## src/rtl/reader_pkg.sv

```systemverilog
// Shared types and sizing for the FIFO stream reader and its output buffer.
package reader_pkg;

  typedef enum logic [1:0] {IDLE, RUN, DRAIN} reader_state_e;

  localparam int unsigned BUF_DEPTH = 2;
  localparam int unsigned OCC_W     = $clog2(BUF_DEPTH + 1);

endpackage

```

## src/rtl/reader_skid_buf.sv

```systemverilog
// Two-entry output buffer: head register drives the stream, tail holds the second word.
module reader_skid_buf
  import reader_pkg::*;
#(
  parameter int unsigned WIDTH = 16
) (
  input  logic             clk,
  input  logic             rst,
  input  logic             push,
  input  logic [WIDTH-1:0] push_data,
  input  logic             pop,
  output logic [OCC_W-1:0] occ,
  output logic [WIDTH-1:0] head,
  output logic             valid
);

  logic [WIDTH-1:0] tail;
  logic [OCC_W-1:0] occ_next;

  assign occ_next = occ + OCC_W'(push) - OCC_W'(pop);

  // head only moves on a pop or when filling an empty buffer, so it is stable under stall
  always_ff @(posedge clk) begin
    if (rst) begin
      occ   <= '0;
      head  <= '0;
      tail  <= '0;
      valid <= 1'b0;
    end else begin
      occ   <= occ_next;
      valid <= (occ_next != '0);
      if (pop) begin
        if (occ == OCC_W'(BUF_DEPTH)) begin
          head <= tail;
          if (push) tail <= push_data;
        end else if (push) begin
          head <= push_data;
        end
      end else if (push) begin
        if (occ == '0) head <= push_data;
        else           tail <= push_data;
      end
    end
  end

endmodule

```

## src/rtl/fifo_stream_reader.sv

```systemverilog
// FIFO read-side consumer presenting words on a valid/ready stream at one word per cycle.
// Optional READER_STATS_EN adds the words_out transfer counter.
module fifo_stream_reader
  import reader_pkg::*;
#(
  parameter int unsigned FIFO_WIDTH = 16,
  parameter int unsigned CNT_WIDTH  = 16
) (
  input  logic                  clk,
  input  logic                  rst,
  input  logic                  enable,
  input  logic                  fifo_empty,
  input  logic                  fifo_underflow,
  input  logic [FIFO_WIDTH-1:0] fifo_data_out,
  output logic                  fifo_rd_en,
  output logic [FIFO_WIDTH-1:0] m_data,
  output logic                  m_valid,
  input  logic                  m_ready,
  output logic                  err_underflow
`ifdef READER_STATS_EN
  ,
  output logic [CNT_WIDTH-1:0]  words_out
`endif
);

  localparam int unsigned USE_W = OCC_W + 1;

  reader_state_e    state, state_next;
  logic             inflight;
  logic             pop;
  logic             capture;
  logic             credit_ok;
  logic [OCC_W-1:0] occ;
  logic [USE_W-1:0] in_use;

  assign pop     = m_valid & m_ready;
  assign capture = inflight & ~fifo_underflow;
  assign in_use  = USE_W'(occ) + USE_W'(inflight);

  reader_skid_buf #(.WIDTH(FIFO_WIDTH)) u_buf (
    .clk       (clk),
    .rst       (rst),
    .push      (capture),
    .push_data (fifo_data_out),
    .pop       (pop),
    .occ       (occ),
    .head      (m_data),
    .valid     (m_valid)
  );

  // credit: buffered + in-flight words after this edge's pop must leave room for one more
  always_comb begin
    credit_ok  = (in_use - USE_W'(pop)) < USE_W'(BUF_DEPTH);
    fifo_rd_en = ~rst & (state == RUN) & enable & ~fifo_empty & credit_ok;
  end

  always_comb begin
    state_next = state;
    case (state)
      IDLE:    if (enable) state_next = RUN;
      RUN:     if (!enable) state_next = (in_use != '0) ? DRAIN : IDLE;
      DRAIN: begin
        if (enable)               state_next = RUN;
        else if (in_use == '0)    state_next = IDLE;
      end
      default: state_next = IDLE;
    endcase
  end

  always_ff @(posedge clk) begin
    if (rst) begin
      state         <= IDLE;
      inflight      <= 1'b0;
      err_underflow <= 1'b0;
    end else begin
      state         <= state_next;
      inflight      <= fifo_rd_en;
      err_underflow <= err_underflow | (inflight & fifo_underflow);
    end
  end

`ifdef READER_STATS_EN
  always_ff @(posedge clk) begin
    if (rst)      words_out <= '0;
    else if (pop) words_out <= words_out + CNT_WIDTH'(1);
  end
`else
  logic unused_cnt_width;
  assign unused_cnt_width = ^CNT_WIDTH;
`endif

endmodule

```

## config.mk

```make
export PLATFORM = asap7
export DESIGN_NAME = fifo_stream_reader
export DESIGN_NICKNAME = d
export VERILOG_FILES = /design/src/rtl/reader_pkg.sv /design/src/rtl/reader_skid_buf.sv /design/src/rtl/fifo_stream_reader.sv
export SDC_FILE = /design/constraint.sdc
export NUM_CORES = 1
export LEC_CHECK = 0
export ABC_AREA = 1
export BUFFER_PORTS_ARGS = -buffer_cell BUFx2_ASAP7_75t_R
export CORE_AREA = 3 3 12.7 12.9
export CORNER = TC
export DETAILED_ROUTE_END_ITERATION = 10
export DIE_AREA = 0 0 15.7 15.9
export PLACE_DENSITY_LB_ADDON = 0.12
export SLEW_MARGIN = 20
export SYNTH_ARGS = -nofsm -noshare
export SYNTH_HDL_FRONTEND = slang
export SYNTH_SLANG_ARGS = --single-unit
```

## constraint.sdc

```tcl
# times in ps, capacitances in fF
create_clock -name clk -period 290 [get_ports clk]
set_clock_uncertainty 15 [all_clocks]
set_input_delay 43.5 -clock clk [delete_from_list [all_inputs] [get_ports clk]]
set_output_delay 43.5 -clock clk [all_outputs]
set_load 2 [all_outputs]
```

==> results of run 1 <==
-- final cells by class --
cell class	count	share of cell area [%]
Clock inverter	1	0.1904
Tap cell	70	5.331
Timing Repair Buffer	61	13.06
Multi-Input combinational cell	149	42.99
Sequential cell	39	29.74
Clock buffer	7	1.790
Inverter	58	6.893
-- sequential cells by signal (all words and copies together) (netlist names) --
signal,cells
u_buf.valid,1
inflight,1
u_buf.occ,2
err_underflow,1
state,2
u_buf.tail,16
u_buf.head,16
-- logic make-up (layout without fill, tap and decap cells) --
kind of cell    Yosys count  in the layout  synth area share (%)
buf+inv                  71            127                 12.09
simple gates             67             67                 25.29
xor+xnor                  1              1                0.5076
compound gates           81             81                 26.12
flops                    39             39                 35.99
-- through the flow --
| stage | utilization (%) | setup TNS (ps) |
|---|---|---|
| 6_report | 41.92 | -6.516 |
| 3_3_place_gp | 39.46 | 0 |
| 3_5_place_dp | 39.46 | 0 |
| 4_1_cts | 41.34 | -8.657 |
| 5_1_grt | 41.92 | -16.69 |
| 2_1_floorplan | - | 0 |
-- per-layer routing --
layer | part of all wire [%] | up-vias | GRT usage, %
M1 | - | 918 | -
M2 | 40 | 1078 | 6.711
M3 | 45 | 69 | 6.033
M4 | 7.3 | 31 | 1.492
M5 | 7.9 | 0 | 1.713
M6 | 0 | 0 | 0
M7 | 0 | - | 0
-- how the worst max path moves through the flow --
stage	from	to	slack, ps	cells after the start
floorplan	inflight	u_buf.head[0]	42	6
global placement	u_buf.valid	u_buf.head[1]	28	6
detailed placement	u_buf.occ[0]	fifo_rd_en	25	6
CTS	u_buf.occ[0]	fifo_rd_en	-9	6
global route	u_buf.occ[0]	fifo_rd_en	-17	6
finish	u_buf.occ[0]	fifo_rd_en	-7	6
-- power by group through the flow --
stage / sequential (W) / clock [W] / combinational (W)
3_3_place_gp: 0.000196 / 0 / 0.000106
4_1_cts: 0.000186 / 0.0000975 / 0.000121
6_report: 0.000186 / 0.0000945 / 0.000123
2_1_floorplan: 0.000194 / 0 / 0.0000835
5_1_grt: 0.000187 / 0.000101 / 0.000130
3_5_place_dp: 0.000196 / 0 / 0.000107
-- worst max-delay path: cells and delay by family, from the launching register on --
| family | cells | cell delay (ps) |
|---|---|---|
| AND/OR/NAND/NOR | 1 | 15 |
| AO/OA/AOI/OAI | 2 | 29 |
| buffers and inverters | 3 | 64 |
| flip-flops | 1 | 74 |
-- synthesized netlist by cell type --
library cell | count | area, um2
AO21x1 | 34 | 2.974
AOI22x1 | 1 | 0.1458
BUFx3 | 6 | 0.5249
XOR2x2 | 1 | 0.1604
BUFx6f | 2 | 0.2916
AOI21x1 | 23 | 2.683
DFFHQNx1 | 39 | 11.37
NAND2x2 | 2 | 0.2916
AND3x1 | 6 | 0.5249
INVx3 | 1 | 0.07290
OA211x2 | 2 | 0.2333
NAND2x1 | 21 | 1.837
NOR2x1 | 11 | 0.9623
OA21x2 | 16 | 1.633
AND2x2 | 2 | 0.1750
NOR2x2 | 13 | 1.895
INVx2 | 2 | 0.1166
OAI21x1 | 5 | 0.5832
AND4x1 | 1 | 0.1021
INVx4 | 1 | 0.08748
INVx1 | 54 | 2.362
NAND3x1 | 1 | 0.1604
AND3x4 | 10 | 2.041
BUFx2 | 5 | 0.3645
-- repair_timing --
item | 4_1_cts | 5_1_grt
gates resized for setup | 5 | 0
setup buffers | 8 | 6
hold buffers | 0 | 0
pin swaps | 2 | 4
setup endpoints to repair | 1 | 1
cloned | 0 | 0
==> flow_summary.json, run 1 <==
{
  "wire_per_inst_um": 1.701,
  "finalWirelength_um": 655,
  "viasPerCell": 5.444,
  "end_kind": "output pin",
  "synth_fp_nets": 281,
  "wl_m2_um": 260,
  "final_cell_area_um2": 38.29,
  "insertedDiodeCount": 0,
  "slew_headroom_pct": 61.48,
  "p_seq_share_pct": 46.2,
  "netlist_instances": 259,
  "p_switching_w": 0.0001276,
  "yosysSeqAreaShare_pct": 35.99,
  "cts_tree": "done",
  "sw_frac_of_total_pct": 31.60,
  "synth_seq_cells": 39,
  "worstReg2RegEnd": "u_buf.head[2]",
  "antenna_left": 0,
  "comb_power_share_pct": 30.4,
  "rsz0062_at_grt": "true",
  "start_util_pct": 34.59,
  "hold_ws_ps": 4.567,
  "fmax_mhz": 3373,
  "max_slew.worst_pin.slew_ps": 123.3,
  "io_buffer_count": 40,
  "syn_to_final_growth_pct": 21.18,
  "drt-pass1-iter-count": 4,
  "required_ps": 232,
  "drtIter0Drc": 22,
  "yosys_warnings": 1,
  "cts.clk_slew.worst_paths_ps": 38,
  "grt_usage_pct": 3.258,
  "fin_ws_ps": -6.516,
  "worstHoldStart": "fifo_data_out[7]",
  "synth_area_um2": 31.60,
  "routabilityCongestion": 0.4868,
  "drcViolationCount": 0,
  "layout_commonest_cell": "INVx1",
  "finalSetupViolations": 1,
  "routed-wl-m3_um": 294,
  "synth.distinct_cells": 24,
  "ir_worst_vdd_uv": 2574,
  "core_um2": 91.34,
  "fin_crit_sh_pct": 102.2,
  "pre_cts_slack_ps": 25.19,
  "crit_chain": "BUFx6f -> BUFx6f -> AOI21x1 -> NOR2x2 -> AOI21x1 -> BUFx3",
  "cp.arrival_ps": 238,
  "power.leakage_nw": 37.23,
  "rows": 35,
  "intPower_w": 0.0002760,
  "die_area_um2": 249.6,
  "vias": 2096,
  "power.total_w": 0.0004036,
  "avgSynthCellArea_um2": 0.1220,
  "cts_root_buffer": "BUFx2",
  "status": "finished, violations left",
  "hold_viol": 0,
  "cts_buffer_depth": 2,
  "layout-drive-gt1-share_pct": 38.41,
  "num_io_pins": 41,
  "route.m4.wl_um": 48,
  "regToRegStartpoint": "u_buf.valid",
  "fin_cells": 385,
  "die_x_um": 15.70,
  "post-dp-hpwl_um": 470.8,
  "cpPeakStageDelay_ps": 74,
  "mostFrequentLayoutCells": "INVx1, BUFx2, DFFHQNx1",
  "dp_cells": 363,
  "grt_pass1_wl_um": 1022,
  "multiInputGateArea_um2": 16.46,
  "hold_path_depth": 4,
  "ff2ff_path_depth": 8,
  "clkPwrFrac_pct": 23.4,
  "grt-ovfl-total": 0,
  "maxCapViolations": 0,
  "cp-start-kind": "flip-flop",
  "numCtsBuffers": 5,
  "crit_type": "flip-flop to output pin",
  "worst_path_max_delay_cell": "DFFHQNx2",
  "cts.sinks": 39,
  "grt_max_degree": 33,
  "fillers": 507,
  "post-route-min-period_ps": 296.5,
  "die_h_um": 15.90,
  "dpl-instance-area_um2": 36.04,
  "p_per_area_nw_per_um2": 10540,
  "htreeDepth": 2,
  "violations": "negative setup slack",
  "min_path_type": "primary input to flip-flop",
  "nets": 336,
  "seq_area_um2": 11.39,
  "min_to": "u_buf.tail[7]",
  "crit_fanout": 3,
  "drv_slew": 0,
  "reg2reg_setup_slack_ps": 12,
  "clk_latency_ps": 55,
  "grt_pass1_vias": 2103
}
Power figures use the tool's default switching activity.
==> run 2: changes to the inputs <==
--- a/config.mk
+++ b/config.mk
@@ -7,10 +7,10 @@
 export LEC_CHECK = 0
 export ABC_AREA = 1
 export BUFFER_PORTS_ARGS = -buffer_cell BUFx2_ASAP7_75t_R
-export CORE_AREA = 3 3 12.7 12.9
+export CORE_AREA = 1 1 12.1 9.6
 export CORNER = TC
 export DETAILED_ROUTE_END_ITERATION = 10
-export DIE_AREA = 0 0 15.7 15.9
+export DIE_AREA = 0 0 13.1 10.6
 export PLACE_DENSITY_LB_ADDON = 0.12
 export SLEW_MARGIN = 20
 export SYNTH_ARGS = -nofsm -noshare
==> run 2 against run 1 <==
  * The flow now finishes without violations
  * Clock power rose by 9%
  * Design area is 1.1% lower
  * Largest cell class unchanged
  * Cell count down 2.6%
  * Worst setup slack better by 10 ps
==> flow_summary.json, run 2 (synthesis results as in run 1) <==
{
  "clk_latency_ps": 55,
  "cp.buffers_inverters": 2,
  "layout-drive-gt1-share_pct": 38.02,
  "cts.sinks": 39,
  "cp-start-kind": "flip-flop",
  "cts_tree": "done",
  "cpPeakStageDelay_ps": 71,
  "mostFrequentLayoutCells": "INVx1, BUFx2, DFFHQNx1",
  "multiInputGateArea_um2": 16.46,
  "ff2ff_path_depth": 7,
  "slew_headroom_pct": 62.93,
  "post-dp-hpwl_um": 402.8,
  "routed-wl-m3_um": 249,
  "hold_ws_ps": 8.831,
  "crit_type": "flip-flop to output pin",
  "p_switching_w": 0.0001218,
  "min_path_type": "primary input to flip-flop",
  "nets": 334,
  "layout_commonest_cell": "INVx1",
  "clkPwrFrac_pct": 25.4,
  "ir_worst_vdd_uv": 3854,
  "p_per_area_nw_per_um2": 10720,
  "worstReg2RegEnd": "u_buf.head[14]",
  "drcViolationCount": 0,
  "antenna_left": 0,
  "sw_frac_of_total_pct": 30.01,
  "required_ps": 232,
  "startpoint": "u_buf.occ[0]",
  "critical_path.top_delay_family": "flip-flops",
  "post-route-min-period_ps": 286.3,
  "cts_buffer_depth": 2,
  "post-route-util_pct": 40.87,
  "die_area_um2": 138.9,
  "grt_max_degree": 33,
  "cts.clk_slew.worst_paths_ps": 23,
  "intPower_w": 0.0002840,
  "drtIter0Drc": 17,
  "wire_per_inst_um": 1.563,
  "fillers": 502,
  "num_io_pins": 41,
  "grt_usage_pct": 5.504,
  "worstHoldStart": "fifo_data_out[10]",
  "crit_chain": "INVx3 -> OAI21x1 -> AO21x1 -> NAND2x1 -> AOI21x1 -> BUFx3",
  "grt_pass1_vias": 2088,
  "viasPerCell": 5.584,
  "route.m4.wl_um": 43,
  "min_to": "u_buf.tail[10]",
  "hold_viol": 0,
  "io_buffer_count": 40,
  "worst_path_max_delay_cell": "DFFHQNx2",
  "routabilityCongestion": 0.5189,
  "power.leakage_nw": 36.69,
  "regToRegStartpoint": "u_buf.valid",
  "comb_power_share_pct": 28.3,
  "status": "complete, no violations",
  "cts_hold_buffers": 0,
  "finalSetupViolations": 0,
  "seq_area_um2": 11.39,
  "start_util_pct": 34.10,
  "finalWirelength_um": 586,
  "insertedDiodeCount": 0,
  "end_kind": "output pin",
  "fin_crit_sh_pct": 98.74,
  "grt-ovfl-total": 0,
  "die_x_um": 13.10,
  "htreeDepth": 2,
  "max_slew.worst_pin.slew_ps": 118.6,
  "grt_pass1_wl_um": 966,
  "crit_fanout": 3,
  "drt-pass1-iter-count": 2,
  "rsz0062_at_grt": "true",
  "vias": 2094,
  "cts_root_buffer": "BUFx4",
  "fmax_mhz": 3492,
  "maxCapViolations": 0,
  "largest_registers": "u_buf.head x16, u_buf.tail x16",
  "drv_slew": 0,
  "numCtsBuffers": 5,
  "syn_to_final_growth_pct": 19.84,
  "cp.arrival_ps": 228,
  "hold_path_depth": 4,
  "p_seq_share_pct": 46.4,
  "reg2reg_setup_slack_ps": 19,
  "wl_m2_um": 269,
  "die_h_um": 10.60,
  "rows": 31,
  "core_um2": 92.66
}
==> run 2: changes by cell type in the layout (fill, tap and decap cells not counted), sizes merged <==
cell  before  now
BUF       68   67
INV       59   58
==> run 2: power by group through the flow <==
stage	combinational [W]	clock [W]	sequential [W]
6_report	0.000115	0.000103	0.000188
5_1_grt	0.000122	0.000110	0.000189
4_1_cts	0.000115	0.000106	0.000188
3_5_place_dp	0.000107	0	0.000196
3_3_place_gp	0.000106	0	0.000196
2_1_floorplan	0.0000835	0	0.000194
==> run 2: tightest hold or removal path: cells and delay by family <==
kind / cells / cell delay, ps
AO/OA/AOI/OAI: 2 / 27
buffers and inverters: 2 / 25
==> run 2: worst max-delay path by stage <==
stage / to / depth (start not counted)
finish: fifo_rd_en / 6
global route: fifo_rd_en / 6
CTS: fifo_rd_en / 6
detailed placement: fifo_rd_en / 6
global placement: fifo_rd_en / 6
floorplan: u_buf.head[0] / 6
==> run 2: metrics by stage <==
step	TNS (ps)	power [W]	std cells	setup slack [ps]	instance area [um2]
floorplan	0	0.0002777	259	41.89	31.59
global placement	0	0.0003025	357	25.09	35.98
detailed placement	0	0.0003026	357	22.65	35.98
CTS	0	0.0004099	373	0.8470	37.67
global route	-5.698	0.0004205	375	-5.698	37.86
finish	0	0.0004058	375	3.667	37.86
==> run 2: cell type report <==
class	instances	share of cell area, %
multi-input combinational	149	43.47
sequential	39	30.07
timing repair buffer	59	12.44
inverter	58	6.970
tap	62	4.775
clock buffer	8	2.272
==> run 2: metal layers <==
layer | track usage, % | vias up | share of wire [%]
M2 | 13.27 | 1076 | 46
M1 | - | 914 | -
M4 | 2.020 | 26 | 7.3
M3 | 9.736 | 78 | 42
M6 | 0 | 0 | 0
M7 | 0 | - | 0
M5 | 2.023 | 0 | 4.1
==> run 2: what timing repair did <==
action / CTS / global route
endpoints found under the setup margin: 1 / 1
pin swaps: 3 / 2
setup buffers: 8 / 2
gates resized for setup: 2 / 1
==> run 3: changes to the inputs <==
--- a/config.mk
+++ b/config.mk
@@ -5,13 +5,13 @@
 export SDC_FILE = /design/constraint.sdc
 export NUM_CORES = 1
 export LEC_CHECK = 0
-export ABC_AREA = 1
 export BUFFER_PORTS_ARGS = -buffer_cell BUFx2_ASAP7_75t_R
-export CORE_AREA = 1 1 12.1 9.6
+export CORE_AREA = 1 1 11.3 9
 export CORNER = TC
 export DETAILED_ROUTE_END_ITERATION = 10
-export DIE_AREA = 0 0 13.1 10.6
+export DIE_AREA = 0 0 12.3 10
 export PLACE_DENSITY_LB_ADDON = 0.12
+export REMOVE_ABC_BUFFERS = 1
 export SLEW_MARGIN = 20
 export SYNTH_ARGS = -nofsm -noshare
 export SYNTH_HDL_FRONTEND = slang
==> run 3 against run 2 <==
  * The run now ends with negative setup slack unresolved
  * Register-to-register slack got worse by 6 ps
  * Synthesized cell count decreased by 19%
  * Flip-flop and latch count unchanged
  * Sequential share of layout area increased by 3.9 points
  * Power decreased by 30%
  * Clock power decreased by 18%
  * Synthesized area decreased by 14%
  * First-iteration DRC count increased by 59%
  * Die area decreased by 11%
  * Combinational power decreased by 69%
  * Via count decreased by 6.4%
  * Design area decreased by 12%
  * Critical path type unchanged
  * Critical endpoint unchanged
==> flow_summary.json, run 3 <==
{
  "crit_fanout": 2,
  "ir_worst_vdd_uv": 2234,
  "num_io_pins": 41,
  "min_to": "u_buf.tail[1]",
  "grt_usage_pct": 5.046,
  "crit_type": "flip-flop to output pin",
  "finalWirelength_um": 503,
  "htreeDepth": 2,
  "insertedDiodeCount": 0,
  "io_buffer_count": 40,
  "netlist_instances": 211,
  "ys_top_cells_by_count": "DFFHQNx1, OA211x2, NAND2x1",
  "max_slew.worst_pin.slew_ps": 82.46,
  "status": "finished, violations left",
  "post-route-util_pct": 41.69,
  "synth_area_um2": 27.12,
  "fin_crit_sh_pct": 106.0,
  "drt-pass1-iter-count": 2,
  "layout_commonest_cell": "BUFx2",
  "cts_tree": "done",
  "cts.clk_slew.worst_paths_ps": 35,
  "cts_root_buffer": "BUFx2",
  "p_switching_w": 0.00006862,
  "power.leakage_nw": 35.62,
  "synth_seq_cells": 39,
  "antenna_left": 0,
  "layout-drive-gt1-share_pct": 52.77,
  "drv_slew": 0,
  "synth_top_area_share_pct": 41.94,
  "synth.distinct_cells": 22,
  "cp-start-kind": "flip-flop",
  "synth_flop_cell": "DFFHQNx1",
  "violations": "negative setup slack",
  "synth_top_area_cell": "DFFHQNx1",
  "yosys_warnings": 1,
  "worstReg2RegEnd": "u_buf.head[8]",
  "cp.arrival_ps": 249,
  "finalSetupViolations": 1,
  "vias": 1960,
  "routabilityCongestion": 0.5246,
  "clk_latency_ps": 52,
  "comb_power_share_pct": 12.6,
  "drcViolationCount": 0,
  "route.m4.wl_um": 37,
  "min_path_type": "primary input to flip-flop",
  "ff2ff_path_depth": 7,
  "worstHoldStart": "fifo_data_out[1]",
  "hold_viol": 0,
  "wl_m2_um": 232,
  "rsz0062_at_grt": "true",
  "async_flop_share_pct": 0,
  "yosysSeqAreaShare_pct": 41.94,
  "die_h_um": 10,
  "grt-ovfl-total": 0,
  "start_util_pct": 33.76,
  "numCtsBuffers": 5,
  "required_ps": 232,
  "p_per_area_nw_per_um2": 8469,
  "regToRegStartpoint": "inflight",
  "hold_ws_ps": 4.641,
  "post-dp-hpwl_um": 320.5,
  "post-route-min-period_ps": 307.3,
  "fmax_mhz": 3254,
  "sw_frac_of_total_pct": 24.19,
  "avgSynthCellArea_um2": 0.1285,
  "core_um2": 80.34,
  "syn_to_final_growth_pct": 23.49,
  "largest_registers": "u_buf.head x16, u_buf.tail x16",
  "drtIter0Drc": 27,
  "grt_max_degree": 38,
  "rows": 29,
  "mostFrequentLayoutCells": "BUFx2, DFFHQNx1, OA211x2",
  "wire_per_inst_um": 1.529,
  "synth.area.top_cells": "DFFHQNx1, OA211x2, NAND2x1",
  "slew_headroom_pct": 74.23,
  "fin_ws_ps": -17.27,
  "grt_pass1_wl_um": 794,
  "grt_pass1_vias": 1780,
  "hold_path_depth": 2,
  "cts_buffer_depth": 2,
  "intPower_w": 0.0002150,
  "viasPerCell": 5.957,
  "routed-wl-m3_um": 209,
  "reg2reg_setup_slack_ps": 13,
  "cts.sinks": 39,
  "clkPwrFrac_pct": 29.7,
  "end_kind": "output pin",
  "die_x_um": 12.30,
  "p_seq_share_pct": 57.7,
  "maxCapViolations": 0,
  "nets": 292,
  "synth_most_common_cell": "DFFHQNx1",
  "die_area_um2": 123.0
}
[run 3: power by group through the flow]
| stage | Combinational [W] | Sequential, W | Clock, W |
|---|---|---|---|
| finish | 0.0000358 | 0.000164 | 0.0000842 |
| global route | 0.0000377 | 0.000164 | 0.0000918 |
| CTS | 0.0000333 | 0.000164 | 0.0000877 |
| detailed placement | 0.0000290 | 0.000172 | 0 |
| global placement | 0.0000293 | 0.000172 | 0 |
| floorplan | 0.0000163 | 0.000172 | 0 |
[run 3: timing repair]
action | CTS | global route
pin swaps | 2 | 0
endpoints found under the setup margin | 1 | 1
resized for setup | 2 | 0
setup buffers | 5 | 1
endpoints found under the hold margin | 1 | 11
hold buffers | 2 | 11
[run 3: how the worst max path moves through the flow]
| stage | cells after the start | end | start |
|---|---|---|---|
| 2_1_floorplan | 4 | u_buf.head[0] | u_buf.occ[0] |
| 3_3_place_gp | 6 | fifo_rd_en | u_buf.valid |
| 3_5_place_dp | 6 | fifo_rd_en | u_buf.valid |
| 4_1_cts | 6 | fifo_rd_en | u_buf.valid |
| 5_1_grt | 6 | fifo_rd_en | u_buf.valid |
| 6_report | 6 | fifo_rd_en | u_buf.valid |
[run 3: final cells by class]
cell class | instances | area (um2)
Clock buffer | 8 | 0.6707
Fill cell | 414 | 46.85
Inverter | 26 | 1.181
Multi-Input combinational cell | 130 | 13.21
Sequential cell | 39 | 11.37
Tap cell | 58 | 1.691
Timing Repair Buffer | 68 | 5.365
[run 3: cell families after synthesis]
logic type      after synthesis  synth area share, %
flops                        39                41.94
compound gates               60                24.35
buf+inv                      42                9.570
xor+xnor                      4                2.366
simple gates                 66                21.77
[run 3: routing by layer]
layer	GRT usage, %	up-vias	part of all wire [%]
M7	0	-	0
M6	0	0	0
M5	2.131	0	4.6
M4	2.194	27	7.4
M3	8.566	75	42
M2	11.96	1034	46
M1	-	824	-
[run 3: per-stage QoR]
stage	total power (W)	setup slack, ps	setup TNS [ps]	instance area (um2)	cells
6_report	0.0002836	-17.27	-17.27	33.49	329
5_1_grt	0.0002931	-28.28	-28.28	33.49	329
4_1_cts	0.0002846	-19.39	-19.39	32.60	317
3_5_place_dp	0.0002008	16.27	0	31.27	302
3_3_place_gp	0.0002011	18.42	0	31.27	302
2_1_floorplan	0.0001886	-114.1	-2226	25.70	195
[run 3: critical path: stages (launching register included)]
cell and delay (ps):
DFFHQNx1 63, INVx2 14, AND2x4 20, AND4x1 31, AOI21x1 12, OA211x2 36, BUFx3 20
